===== src/rtl/pattern_lock_checker_sat_counter.sv =====
// Saturating up-counter with a synchronous clear. It holds at all-ones.
module sat_counter #(
    parameter int CNT_W = 8
) (
    input  logic             clk,
    input  logic             rst_n,
    input  logic             inc,
    input  logic             clr,
    output logic [CNT_W-1:0] q
);

    // Count register: clear has priority, and the count stops at the maximum value.
    always_ff @(posedge clk or negedge rst_n) begin
        if (!rst_n) begin
            q <= '0;
        end else if (clr) begin
            q <= '0;
        end else if (inc && (q != '1)) begin
            q <= q + CNT_W'(1);
        end
    end

endmodule


===== config.mk =====
export PLATFORM = asap7
export DESIGN_NAME = sat_counter
export DESIGN_NICKNAME = d
export VERILOG_FILES = /design/src/rtl/pattern_lock_checker_sat_counter.sv
export SDC_FILE = /design/constraint.sdc
export NUM_CORES = 1
export LEC_CHECK = 0
export BUFFER_PORTS_ARGS = -buffer_cell BUFx2_ASAP7_75t_R
export CORE_AREA = 1 1 5.1 5.3
export CORNER = TC
export DETAILED_ROUTE_END_ITERATION = 6
export DIE_AREA = 0 0 6.1 6.3
export HOLD_SLACK_MARGIN = 12.0
export PLACE_DENSITY_LB_ADDON = 0.08
export SETUP_SLACK_MARGIN = 5.0
export SLEW_MARGIN = 40
export SYNTH_ARGS = -nofsm -noshare
export SYNTH_HDL_FRONTEND = slang
export SYNTH_SLANG_ARGS = --single-unit

===== constraint.sdc =====
# times in ps, capacitances in fF
create_clock -name clk -period 300 [get_ports clk]
set_input_delay 0 -clock clk [delete_from_list [all_inputs] [get_ports clk]]
set_output_delay 0 -clock clk [all_outputs]
set_load 2 [all_outputs]

* Word-level counts from Yosys, hierarchy flattened *
Index checks and enable logic that the tools add are counted.

operators by class
  reductions and logical operators = 2
  eq/ne operators = 1
  multiplexer cells = 2
  $add $sub $neg = 1

operator list
  operator                                                        count
  8-bit 2-to-1 mux                                                2
  8-bit by 1-bit adder with 8-bit output (second input constant)  1
  8-bit inequality test (second input constant)                   1
  2-bit nonzero test                                              1
  1-bit logical AND                                               1

word-level totals
  bits in registers = 8
  logic and storage cells = 7
  output and inout bits = 8

* Depth between registers and ports, before layout *
Gate-level depths: netlist of run 1.

  depth in word-level cells = 4
  depth in mapped cells = 5
  mapped depth without buffers = 4

* Worst setup path after synthesis of run 1 *
No wires, ideal clock.

  path type = reg-to-reg
  start point = reg q[6]
  end point = reg q[1]
  path slack = 81.2 ps
  required time = 281.4 ps
  library setup time = 18.6 ps
  arrival = 200.3 ps
  stages on the path, launching flop included = 5
  period minus slack after synthesis = 218.8 ps
  cell sequence = DFFASRHQNx1 > OR5x1 > OA211x2 > OR3x1 > INVx2

between the ends
  longest elaborated chain between the ends = 3

ends and longest elaborated chain
  element                              RTL line  RTL
  start: declaration                   9         output logic [CNT_W-1:0] q
  start signal: assignment             19        q <= q + CNT_W'(1);
  8-bit inequality test                18        end else if (inc && (q != '1)) begin
  1-bit logical AND                    18
  2-bit nonzero test (no source line)  -

Every way passes these cells.
A chain may end at the register's enable or synchronous reset.

* Worst setup path in the final report of run 1 *
  start point = reg q[6]
  end point = reg q[0]

The elaborated chain is that of the path after synthesis.

==> impl_results.md, run 1 <==
- Status: finished clean
- Mapped cell area: 6.66 µm²
- Largest register by flop count: q
- Largest net degree at the start of global routing: 9
- Clock transition at path regs: 16 ps
- Vias per cell: 4.65
- Commonest non-fill, non-tap cells in the layout: BUFx2 (24), INVx1 (11), DFFASRHQNx1 (8), TIEHIx1 (8)
- Share of cells above drive strength 1: 0.416
- Ant diodes: 0
- Detailed Routing Iterations Pass 1: 2
- Worst-margin pin slew: 74.6 ps
- Netlist cell types: 22
- Chip Width: 6.10 µm
- Gp weighted congestion: 0.475
- Core ar.: 16.4 µm²
- DR vias: 498
- Net switching power: 0.0165 mW
- HPWL Detailed: 90.5 µm
- Leakage: 6.42 nW
- Slew Limit Fails: 0
- Rows: 15
- Total power: 0.0495 mW
- WP data required: 321 ps
- Wire length on M4: 8 µm
- Largest stage delay on the critical path: 76 ps
- Tcrit/Tclk final: 0.776
- Syn Area/Cell: 0.142 µm²
- Number of I/O pins: 12
- # port buffers: 11
- First-pass GRT wire length: 220 µm
- Crit path time final: 233 ps
- Relative slew slack: 0.767
- TritonCTS clock tree: done
- H-tree levels: 1
- M2 WL: 46 µm
- Register area share after synthesis: 0.455
- Worst Hold Class: primary input to asynchronous set/reset pin
- Layout Nets: 83
- Pwr/cell area: 5210 nW/µm²
- Chip Height: 6.30 µm
- Vias in the first global route: 525
- Part of the power in registers: 0.414
- Clock share of power: 0.422
- Worst slack at placement: 75.8 ps
- Slowest-stage cell, CP: DFFASRHQNx1
- Total congestion overflow: 0
- Post-DR wirelength/cell: 1.10 µm
- ANT nets after route: 0
- Root Driver: BUFx2
- Worst setup margin: 67.3 ps
- Sw Ratio: 0.333
- Fin. Hold Viols: 0
- M3 WL post-DR: 52 µm
- Total GRT Usage: 0.0465
- Top Registers: q: 8 flops
- CP most frequent cell: AOI211x1
- Initial DRC count: 1
- Synthesized flop and latch total: 8
- Peak supply drop: 1340 µV
- Pint: 0.0330 mW
- Skew final: 1.98 ps
- Logic pwr share: 0.164
- Clock net sink count: 8
- Fin Setup TNS: 0 ps
- Worst-Skew Late Latency: 37 ps
- Clock Path Buffers: 2
- Worst path cell trace: OR5x1, INVx1, AOI211x1, AOI211x1, BUFx2
- Max reg flops: 8
- FMAX: 4.30 GHz
- Synth Instances: 47
- Num CTS Buffers: 3
- Initial Utilization: 0.406
- RSZ-0062 raised after global routing: no
- Leading cell type in the layout, fill and taps excluded: BUFx2
- Critical path type: flip-flop to flip-flop
- Final setup violation count: 0
- DR DRC count: 0
- Max cap viols: 0
- Critical Path Start Type: flip-flop
- Area Overhead vs Synth: 42.7%
- Post-Route WL: 118 µm
- Total die area: 38.4 µm²
- Crit path arrival time: 253 ps
- CP endpoint kind: flip-flop
- Fillers: 102
- Critical path fanouts, max: 5
- Synthesis Warnings: 1
-- kinds of logic after synthesis --
| logic type | count (synthesis) | synth area share |
|---|---|---|
| AOI/OAI and AO/OA | 11 | 0.208 |
| buffers and inverters | 13 | 0.0941 |
| and+or+nand+nor | 13 | 0.210 |
| DFF | 8 | 0.455 |
| xor gates and xnor gates | 1 | 0.0263 |
| other | 1 | 0.00656 |
-- critical path, delay by kind of cell, from the launching register on --
family / cells / cell delay [ps]
AND/OR/NAND/NOR: 1 / 59
flip-flops: 1 / 76
buffers and inverters: 2 / 42
AO/OA/AOI/OAI: 2 / 38
-- per-layer routing --
| layer | GRT usage | vias up | share of wire |
|---|---|---|---|
| M1 | - | 205 | - |
| M2 | 0.101 | 257 | 0.39 |
| M3 | 0.0740 | 24 | 0.44 |
| M4 | 0.0206 | 12 | 0.068 |
| M5 | 0.0381 | 0 | 0.085 |
| M6 | 0 | 0 | 0 |
| M7 | 0 | - | 0 |
-- power groups by stage --
| stage | Clock [mW] | Sequential, mW | Combinational (mW) |
|---|---|---|---|
| after floorplan | 0 | 0.0201 | 0.00452 |
| after global placement | 0 | 0.0210 | 0.00611 |
| after detailed placement | 0 | 0.0210 | 0.00609 |
| after CTS | 0.0216 | 0.0205 | 0.00815 |
| after global routing | 0.0224 | 0.0206 | 0.00869 |
| final | 0.0209 | 0.0205 | 0.00813 |
-- synthesized netlist by cell type --
library cell	count	area [µm²]
INVx1	11	0.481
DFFASRHQNx1	8	3.03
AOI211x1	3	0.525
OA211x2	3	0.350
OR3x1	3	0.262
AO21x1	2	0.175
NOR2x1	2	0.175
AND2x2	1	0.0875
AND3x1	1	0.0875
AND4x1	1	0.102
AOI21x1	1	0.117
BUFx3	1	0.0875
INVx2	1	0.0583
NAND2x1	1	0.0875
NOR3x2	1	0.292
OA21x2	1	0.102
OAI21x1	1	0.117
OR2x2	1	0.0875
OR4x1	1	0.102
OR5x1	1	0.117
TIEHIx1	1	0.0437
XNOR2x1	1	0.175
-- repair_timing --
action | in CTS | in global routing
hold endpoints to repair | 14 | 0
gates resized for setup | 0 | 0
setup buffers | 0 | 0
hold buffers | 10 | 0
-- path summary, 6_finish.rpt --
kind	depth (start not counted)	slack [ps]	startpoint	endpoint
setup / recovery	5	67	q[6]	q[0]
hold / removal	5	20	rst_n	q[4]
setup reg to reg	5	67	q[6]	q[0]
hold reg to reg	1	75	q[4]	q[4]
max in group asynchronous	5	264	rst_n	q[0]
min in group clk	5	23	clr	q[6]
-- area by class of cell --
class | count | area (µm²) | area share
Sequential cell | 8 | 3.03 | 0.319
Inverter | 12 | 0.539 | 0.0567
Tap cell | 30 | 0.875 | 0.0920
Timing Repair Buffer | 21 | 1.53 | 0.161
Multi-Input combinational cell | 25 | 2.96 | 0.311
Clock buffer | 3 | 0.219 | 0.0230
Tie cell | 8 | 0.350 | 0.0368
-- stage by stage --
step / util / cell area (µm²) / instances / hold WS (ps)
after CTS: 0.580 / 9.51 / 107 / 18.9
final: 0.580 / 9.51 / 107 / 20.4
after global routing: 0.580 / 9.51 / 107 / 22.9
after detailed placement: 0.522 / 8.56 / 94 / 0.669
after floorplan: - / 6.97 / 54 / -21.2
after global placement: 0.522 / 8.56 / 94 / 0.611
(Power assumes the default switching activity.)
==> run 2: changes to the inputs <==
Settings changed: ABC_AREA set to 1, CORE_AREA 1 1 5.1 5.3 to unset, CORE_UTILIZATION set to 48, DIE_AREA 0 0 6.1 6.3 to unset.
Clock period 300 ps to 190 ps, I/O delays scaled along.
==> run 2 against run 1 <==
Compared with the run above:
- the flow now finishes with violations (negative setup slack)
- routed wire length up 47%
- largest cell class is now multi-input gates
- first-iteration DRC count increased to 5.0 times the previous value
- worst setup slack lost 78 ps
- synthesized cell count rose by 34%
- clock skew up 0.32 ps
- maximum frequency grew 16%
- via count rose by 36%
- critical path type unchanged
- die area up 0.28%
- non-clock buffer count rose by 9
==> impl_results.md, run 2 <==
- Status: finished, violations left
- Failing checks: negative setup slack
- Post-DR wirelength/cell: 1.31 µm (+19%)
- Register area share after synthesis: 0.357 (-0.0984)
- Top Registers: q: 8 flops
- Clock Path Buffers: 2 (unchanged)
- FMAX: 4.99 GHz (+16%)
- Clock transition at path regs: 18 ps (+2 ps)
- Max cap viols: 0 (unchanged)
- Worst setup margin: -10.3 ps (-77.5 ps)
- Initial DRC count: 5 (+4)
- Critical Path Start Type: flip-flop
- Post-Route WL: 173 µm (+47%)
- Synth top cells by count: INVx1 (12), DFFASRHQNx1 (8), NOR2x1 (7), OAI21x1 (6), AOI21x1 (5)
- Pwr/cell area: 7650 nW/µm² (+47%)
- CP endpoint kind: flip-flop
- Vias in the first global route: 668 (+27%)
- Slew Limit Fails: 0 (unchanged)
- Crit path arrival time: 223 ps (-30 ps)
- Gp weighted congestion: 0.513 (+8.0%)
- Total congestion overflow: 0 (unchanged)
- Final setup violation count: 4 (+4)
- Finished layout cell area: 12.4 µm² (+30%)
- Synth area leaders: DFFASRHQNx1 (36%), OAI21x1 (8.2%), NOR2x1 (7.2%)
- DR DRC count: 0 (unchanged)
- Critical path fanouts, max: 4 (-1)
- Syn Area/Cell: 0.135 µm² (-4.8%)
- TritonCTS clock tree: done
- Vias per cell: 5.14 (+11%)
- Detailed Routing Iterations Pass 1: 2 (unchanged)
- Skew final: 2.31 ps (+0.324 ps)
- Synth Instances: 63 (+34%)
- Rows: 15 (unchanged)
- Critical path type: flip-flop to flip-flop
- Fin. Hold Viols: 0 (unchanged)
- Initial Utilization: 0.505 (+0.0985)
- Worst-Skew Late Latency: 38 ps (about the same)
- Worst hold margin: 14.9 ps (-5.45 ps)
- Share of cells above drive strength 1: 0.451 (+0.0354)
- Layout Nets: 108 (+30%)
- Commonest non-fill, non-tap cells in the layout: BUFx2 (20), INVx1 (11), BUFx3 (11), DFFASRHQNx1 (8), TIEHIx1 (8)
- Mapped cell area: 8.50 µm² (+28%)
- Peak supply drop: 2420 µV (+81%)
- Core ar.: 16.8 µm² (+2.7%)
- Top-area cell type share of the netlist area: 0.357 (-0.0984)
- Total power: 0.0948 mW (+91%)
- Clock net sink count: 8 (unchanged)
- DR vias: 679 (+36%)
- Placed cell area: 11.3 µm² (+32%)
- Total die area: 38.5 µm² (+0.28%)
- R2R depth: 5 (unchanged)
- Num CTS Buffers: 3 (unchanged)
- Most frequent cell after synthesis: INVx1
- H-tree levels: 1 (unchanged)
- Synthesis Warnings: 1 (unchanged)
- HPWL Detailed: 133 µm (+47%)
- Ant diodes: 0 (unchanged)
- Largest register by flop count: q
- Root Driver: BUFx2
- Tcrit/Tclk final: 1.05 (+0.278)
- Chip Width: 6.21 µm (+1.8%)
- Leading cell type in the layout, fill and taps excluded: BUFx2
- First-pass GRT wire length: 275 µm (+25%)
- Worst-margin pin slew: 52.5 ps (-22.1 ps)
- Ys flop type: DFFASRHQNx1
- ANT nets after route: 0 (unchanged)
- RSZ-0062 raised after global routing: yes
- Synthesized flop and latch total: 8 (unchanged)
- Chip Height: 6.21 µm (-1.5%)
- WP data required: 213 ps (-107 ps)
- # port buffers: 11 (unchanged)
- Worst Hold Class: primary input to flip-flop
- Number of I/O pins: 12 (unchanged)
- Area Overhead vs Synth: 45.8%
- Leakage: 9.98 nW (+55%)
- Crit path time final: 200 ps (-32.5 ps)
- Total GRT Usage: 0.0619 (+0.0155)
- Max reg flops: 8 (unchanged)
- Relative slew slack: 0.836 (+0.0691)
- Largest net degree at the start of global routing: 9 (unchanged)
- Hold-critical path depth: 5
- Synth area leader: DFFASRHQNx1
- Netlist cell types: 20 (-9.1%)
- Asr flop ratio synth: 1.00 (unchanged)
## run 2: timing repair
item / 4_1_cts / 5_1_grt
setup buffers: 1 / 1
endpoints found under the hold margin: 15 / 0
resized for setup: 3 / 3
endpoints found under the setup margin: 7 / 9
hold buffers: 7 / 0
pin swaps: 2 / 3
## run 2: final cells by class
class | count | area (µm²)
Multi-Input combinational cell | 40 | 4.81
Fill cell | 97 | 4.45
Sequential cell | 8 | 3.03
Timing Repair Buffer | 30 | 2.49
Tap cell | 30 | 0.875
Inverter | 13 | 0.612
Tie cell | 8 | 0.350
Clock buffer | 3 | 0.219
## run 2: worst max-delay path, stage by stage (launching register included)
cell and delay, ps:
DFFASRHQNx1 63, NOR2x1 26, NAND2x2 25, OAI21x1 24, XOR2x1 34, NOR2x2 11
## run 2: cells by family (layout without fill, tap and decap cells)
kind of cell              Yosys count  after routing  share of synthesized area
other                               1              8                    0.00515
buffers and inverters              14             46                     0.0789
xor gates and xnor gates            1              1                     0.0206
DFF                                 8              8                      0.357
and+or+nand+nor                    23             23                      0.295
AOI/OAI and AO/OA                  16             16                      0.244
## run 2: worst paths after layout
check,start,endpoint,slack [ps]
max reg2reg,q[3],q[0],-10
min reg2reg,q[7],q[7],77
max,q[3],q[0],-10
min,clr,q[5],15
max in group asynchronous,rst_n,q[4],154
min in group asynchronous,rst_n,q[2],19
## run 2: routing by layer
metal  GRT usage  wire length [µm]
M2         0.115                56
M3         0.142                98
M6             0                 0
M5        0.0204                 5
M7             0                 0
M4        0.0211                13
## run 2: where the power goes
group          leakage (nW)  switching (mW)  total [mW]  internal (mW)
clock network         0.205          0.0184      0.0346         0.0162
logic                  8.59          0.0151      0.0261         0.0110
registers              1.18         0.00196      0.0341         0.0321
total                  9.98          0.0354      0.0948         0.0594
## run 2: through the flow
stage | util | std cells | TNS, ps | setup WS, ps
2_1_floorplan | - | 70 | -43.0 | -16.5
3_3_place_gp | 0.669 | 120 | -10.7 | -7.08
3_5_place_dp | 0.669 | 120 | -25.4 | -9.25
4_1_cts | 0.723 | 131 | -20.1 | -8.98
5_1_grt | 0.736 | 132 | -54.8 | -15.5
6_report | 0.736 | 132 | -22.6 | -10.3
==> run 3: changes to the inputs <==
Settings changed: ABC_AREA 1 to unset, CORE_AREA set to 1 1 5.1 5.3, CORE_UTILIZATION 48 to unset, DIE_AREA set to 0 0 6.1 6.3.
==> run 3 against run 2 <==
Compared with the run above:
- register-to-register slack worse by 9 ps
- the run still ends with negative setup slack unresolved
- sequential power is 7.0% lower
- global-route usage is 1.2 points lower
- sequential cell count stayed put
- largest cell class is now sequential cells
- clock power is 6.1% lower
- worst setup slack worse by 9.5 ps
- total power is 15% lower
- critical path depth stayed put
==> impl_results.md, run 3 (synthesis gave the netlist of run 1 again) <==
- FF-to-FF End: q[3]
- H-tree levels: 1 (unchanged)
- Detailed Routing Iterations Pass 1: 2 (unchanged)
- Area Overhead vs Synth: 64.1%
- Skew final: 1.69 ps (-0.613 ps)
- Failing checks: negative setup slack
- Fin. Hold Viols: 0 (unchanged)
- R2r startpoint: q[0]
- Critical path fanouts, max: 4 (unchanged)
- Tcrit/Tclk final: 1.10 (+0.0499)
- Slew Limit Fails: 0 (unchanged)
- Relative slew slack: 0.814 (-0.0222)
- Post-Route WL: 142 µm (-18%)
- WP data required: 221 ps (+8 ps)
- ANT nets after route: 0 (unchanged)
- FMAX: 4.77 GHz (-4.5%)
- Vias in the first global route: 529 (-21%)
- M2 WL: 52 µm (-7.1%)
- Largest net degree at the start of global routing: 9 (unchanged)
- Final setup violation count: 7 (+3)
- Worst-margin pin slew: 59.6 ps (+7.09 ps)
- Vias per cell: 4.85 (-5.7%)
- R2R depth: 5 (unchanged)
- Crit path launch: q[0]
- Leading cell type in the layout, fill and taps excluded: BUFx2
- HPWL Detailed: 105 µm (-21%)
- Post-layout instance count excluding filler cells: 122 (-7.6%)
- Critical Path Start Type: flip-flop
- Total die area: 38.4 µm² (-0.28%)
- First-pass GRT wire length: 232 µm (-16%)
- Layout Nets: 98 (-9.3%)
- Wire length on M4: 14 µm (+7.7%)
- Post-DR wirelength/cell: 1.16 µm (-11%)
- Top Registers: q: 8 flops
- Ant diodes: 0 (unchanged)
- RSZ-0062 raised after global routing: yes
- Root Driver: BUFx2
- DR vias: 592 (-13%)
- Total congestion overflow: 0 (unchanged)
- Worst Hold Class: primary input to asynchronous set/reset pin
- Num CTS Buffers: 3 (unchanged)
- TritonCTS clock tree: done
- Setup crit end: q[3]
- Largest register by flop count: q
- Crit path time final: 210 ps (+9.49 ps)
- Chip Width: 6.10 µm (-1.7%)
- M3 WL post-DR: 71 µm (-28%)
- DR DRC count: 0 (unchanged)
- Gp weighted congestion: 0.481 (-6.2%)
- Chip Height: 6.30 µm (+1.5%)
- Rows: 15 (unchanged)
- Utilization after layout: 0.667 (-0.0693)
- Status: finished, violations left
- Number of I/O pins: 12 (unchanged)
- Total GRT Usage: 0.0498 (-0.0121)
- Commonest non-fill, non-tap cells in the layout: BUFx2 (21), BUFx3 (18), INVx1 (10), DFFASRHQNx1 (8), TIEHIx1 (8)
- Clock net sink count: 8 (unchanged)
- Max cap viols: 0 (unchanged)
- Pwr/cell area: 7400 nW/µm² (-3.2%)
- Worst setup margin: -19.8 ps (-9.49 ps)
- Clock Path Buffers: 2 (unchanged)
- Worst hold margin: 22.0 ps (+7.10 ps)
- Initial DRC count: 8 (+3)
- Worst-Skew Late Latency: 37 ps (about the same)
- Initial Utilization: 0.406 (-0.0985)
- Clock transition at path regs: 15 ps (-3 ps)
- Worst R2R Setup Slack: -20 ps (-9 ps)
- Leakage: 9.60 nW (-3.8%)
- Crit path arrival time: 241 ps (+18 ps)
- # port buffers: 11 (unchanged)
- Fillers: 90 (-7.2%)
- CP endpoint kind: flip-flop
- Placed instance count: 106 (-12%)
- Core ar.: 16.4 µm² (-2.6%)
- Max reg flops: 8 (unchanged)
- Peak supply drop: 2200 µV (-9.2%)
- Critical path type: flip-flop to flip-flop
- Share of cells above drive strength 1: 0.533 (+0.0816)
-- run 3: worst max-delay path, stage by stage (launching register included) --
cell and delay (ps):
DFFASRHQNx1 79, NOR3x2 29, BUFx3 25, BUFx3 17
AO21x1 18, OA211x2 35
-- run 3: worst min path at each step --
stage          slack [ps]  endpoint
2_1_floorplan         -21      q[0]
3_3_place_gp          0.5      q[7]
3_5_place_dp          0.5      q[7]
4_1_cts                20      q[7]
5_1_grt                21      q[7]
6_report               22      q[7]
-- run 3: layout make-up --
| cell class | instances | area [µm²] | share of cell area |
|---|---|---|---|
| tap | 30 | 0.875 | 0.0800 |
| timing repair buffer | 36 | 2.89 | 0.264 |
| multi-input combinational | 25 | 3.02 | 0.276 |
| tie | 8 | 0.350 | 0.0320 |
| inverter | 12 | 0.554 | 0.0507 |
| sequential | 8 | 3.03 | 0.277 |
| clock buffer | 3 | 0.219 | 0.0200 |
-- run 3: timing repair --
action                     in CTS  in global routing
resized for setup               1                  1
hold buffers                    8                  0
pin swaps                       8                  4
hold endpoints to repair       14                  0
setup buffers                   5                  0
setup endpoints to repair       8                 10
-- run 3: report_power, final --
part / internal [mW] / switching [mW] / total, mW
registers: 0.0300 / 0.00174 / 0.0317
clock network: 0.0161 / 0.0163 / 0.0325
logic: 0.00837 / 0.00841 / 0.0168
total: 0.0545 / 0.0265 / 0.0809
-- run 3: per-stage QoR --
stage | area (µm²) | power, mW | setup slack, ps | TNS [ps]
after floorplan | 7.03 | 0.0388 | -25.2 | -67.5
after global placement | 9.67 | 0.0454 | -19.6 | -75.8
after detailed placement | 9.67 | 0.0454 | -18.7 | -73.9
after global routing | 10.9 | 0.0847 | -22.3 | -125
final | 10.9 | 0.0809 | -19.8 | -95.3
after CTS | 10.9 | 0.0811 | -17.2 | -76.6
-- run 3: metal layers --
metal,vias to the layer above,share of wire,global-route usage
M6,0,0,0
M3,29,0.50,0.0928
M2,318,0.37,0.105
M5,0,0.021,0.0207
M1,236,-,-
M4,9,0.099,0.0275
M7,-,0,0
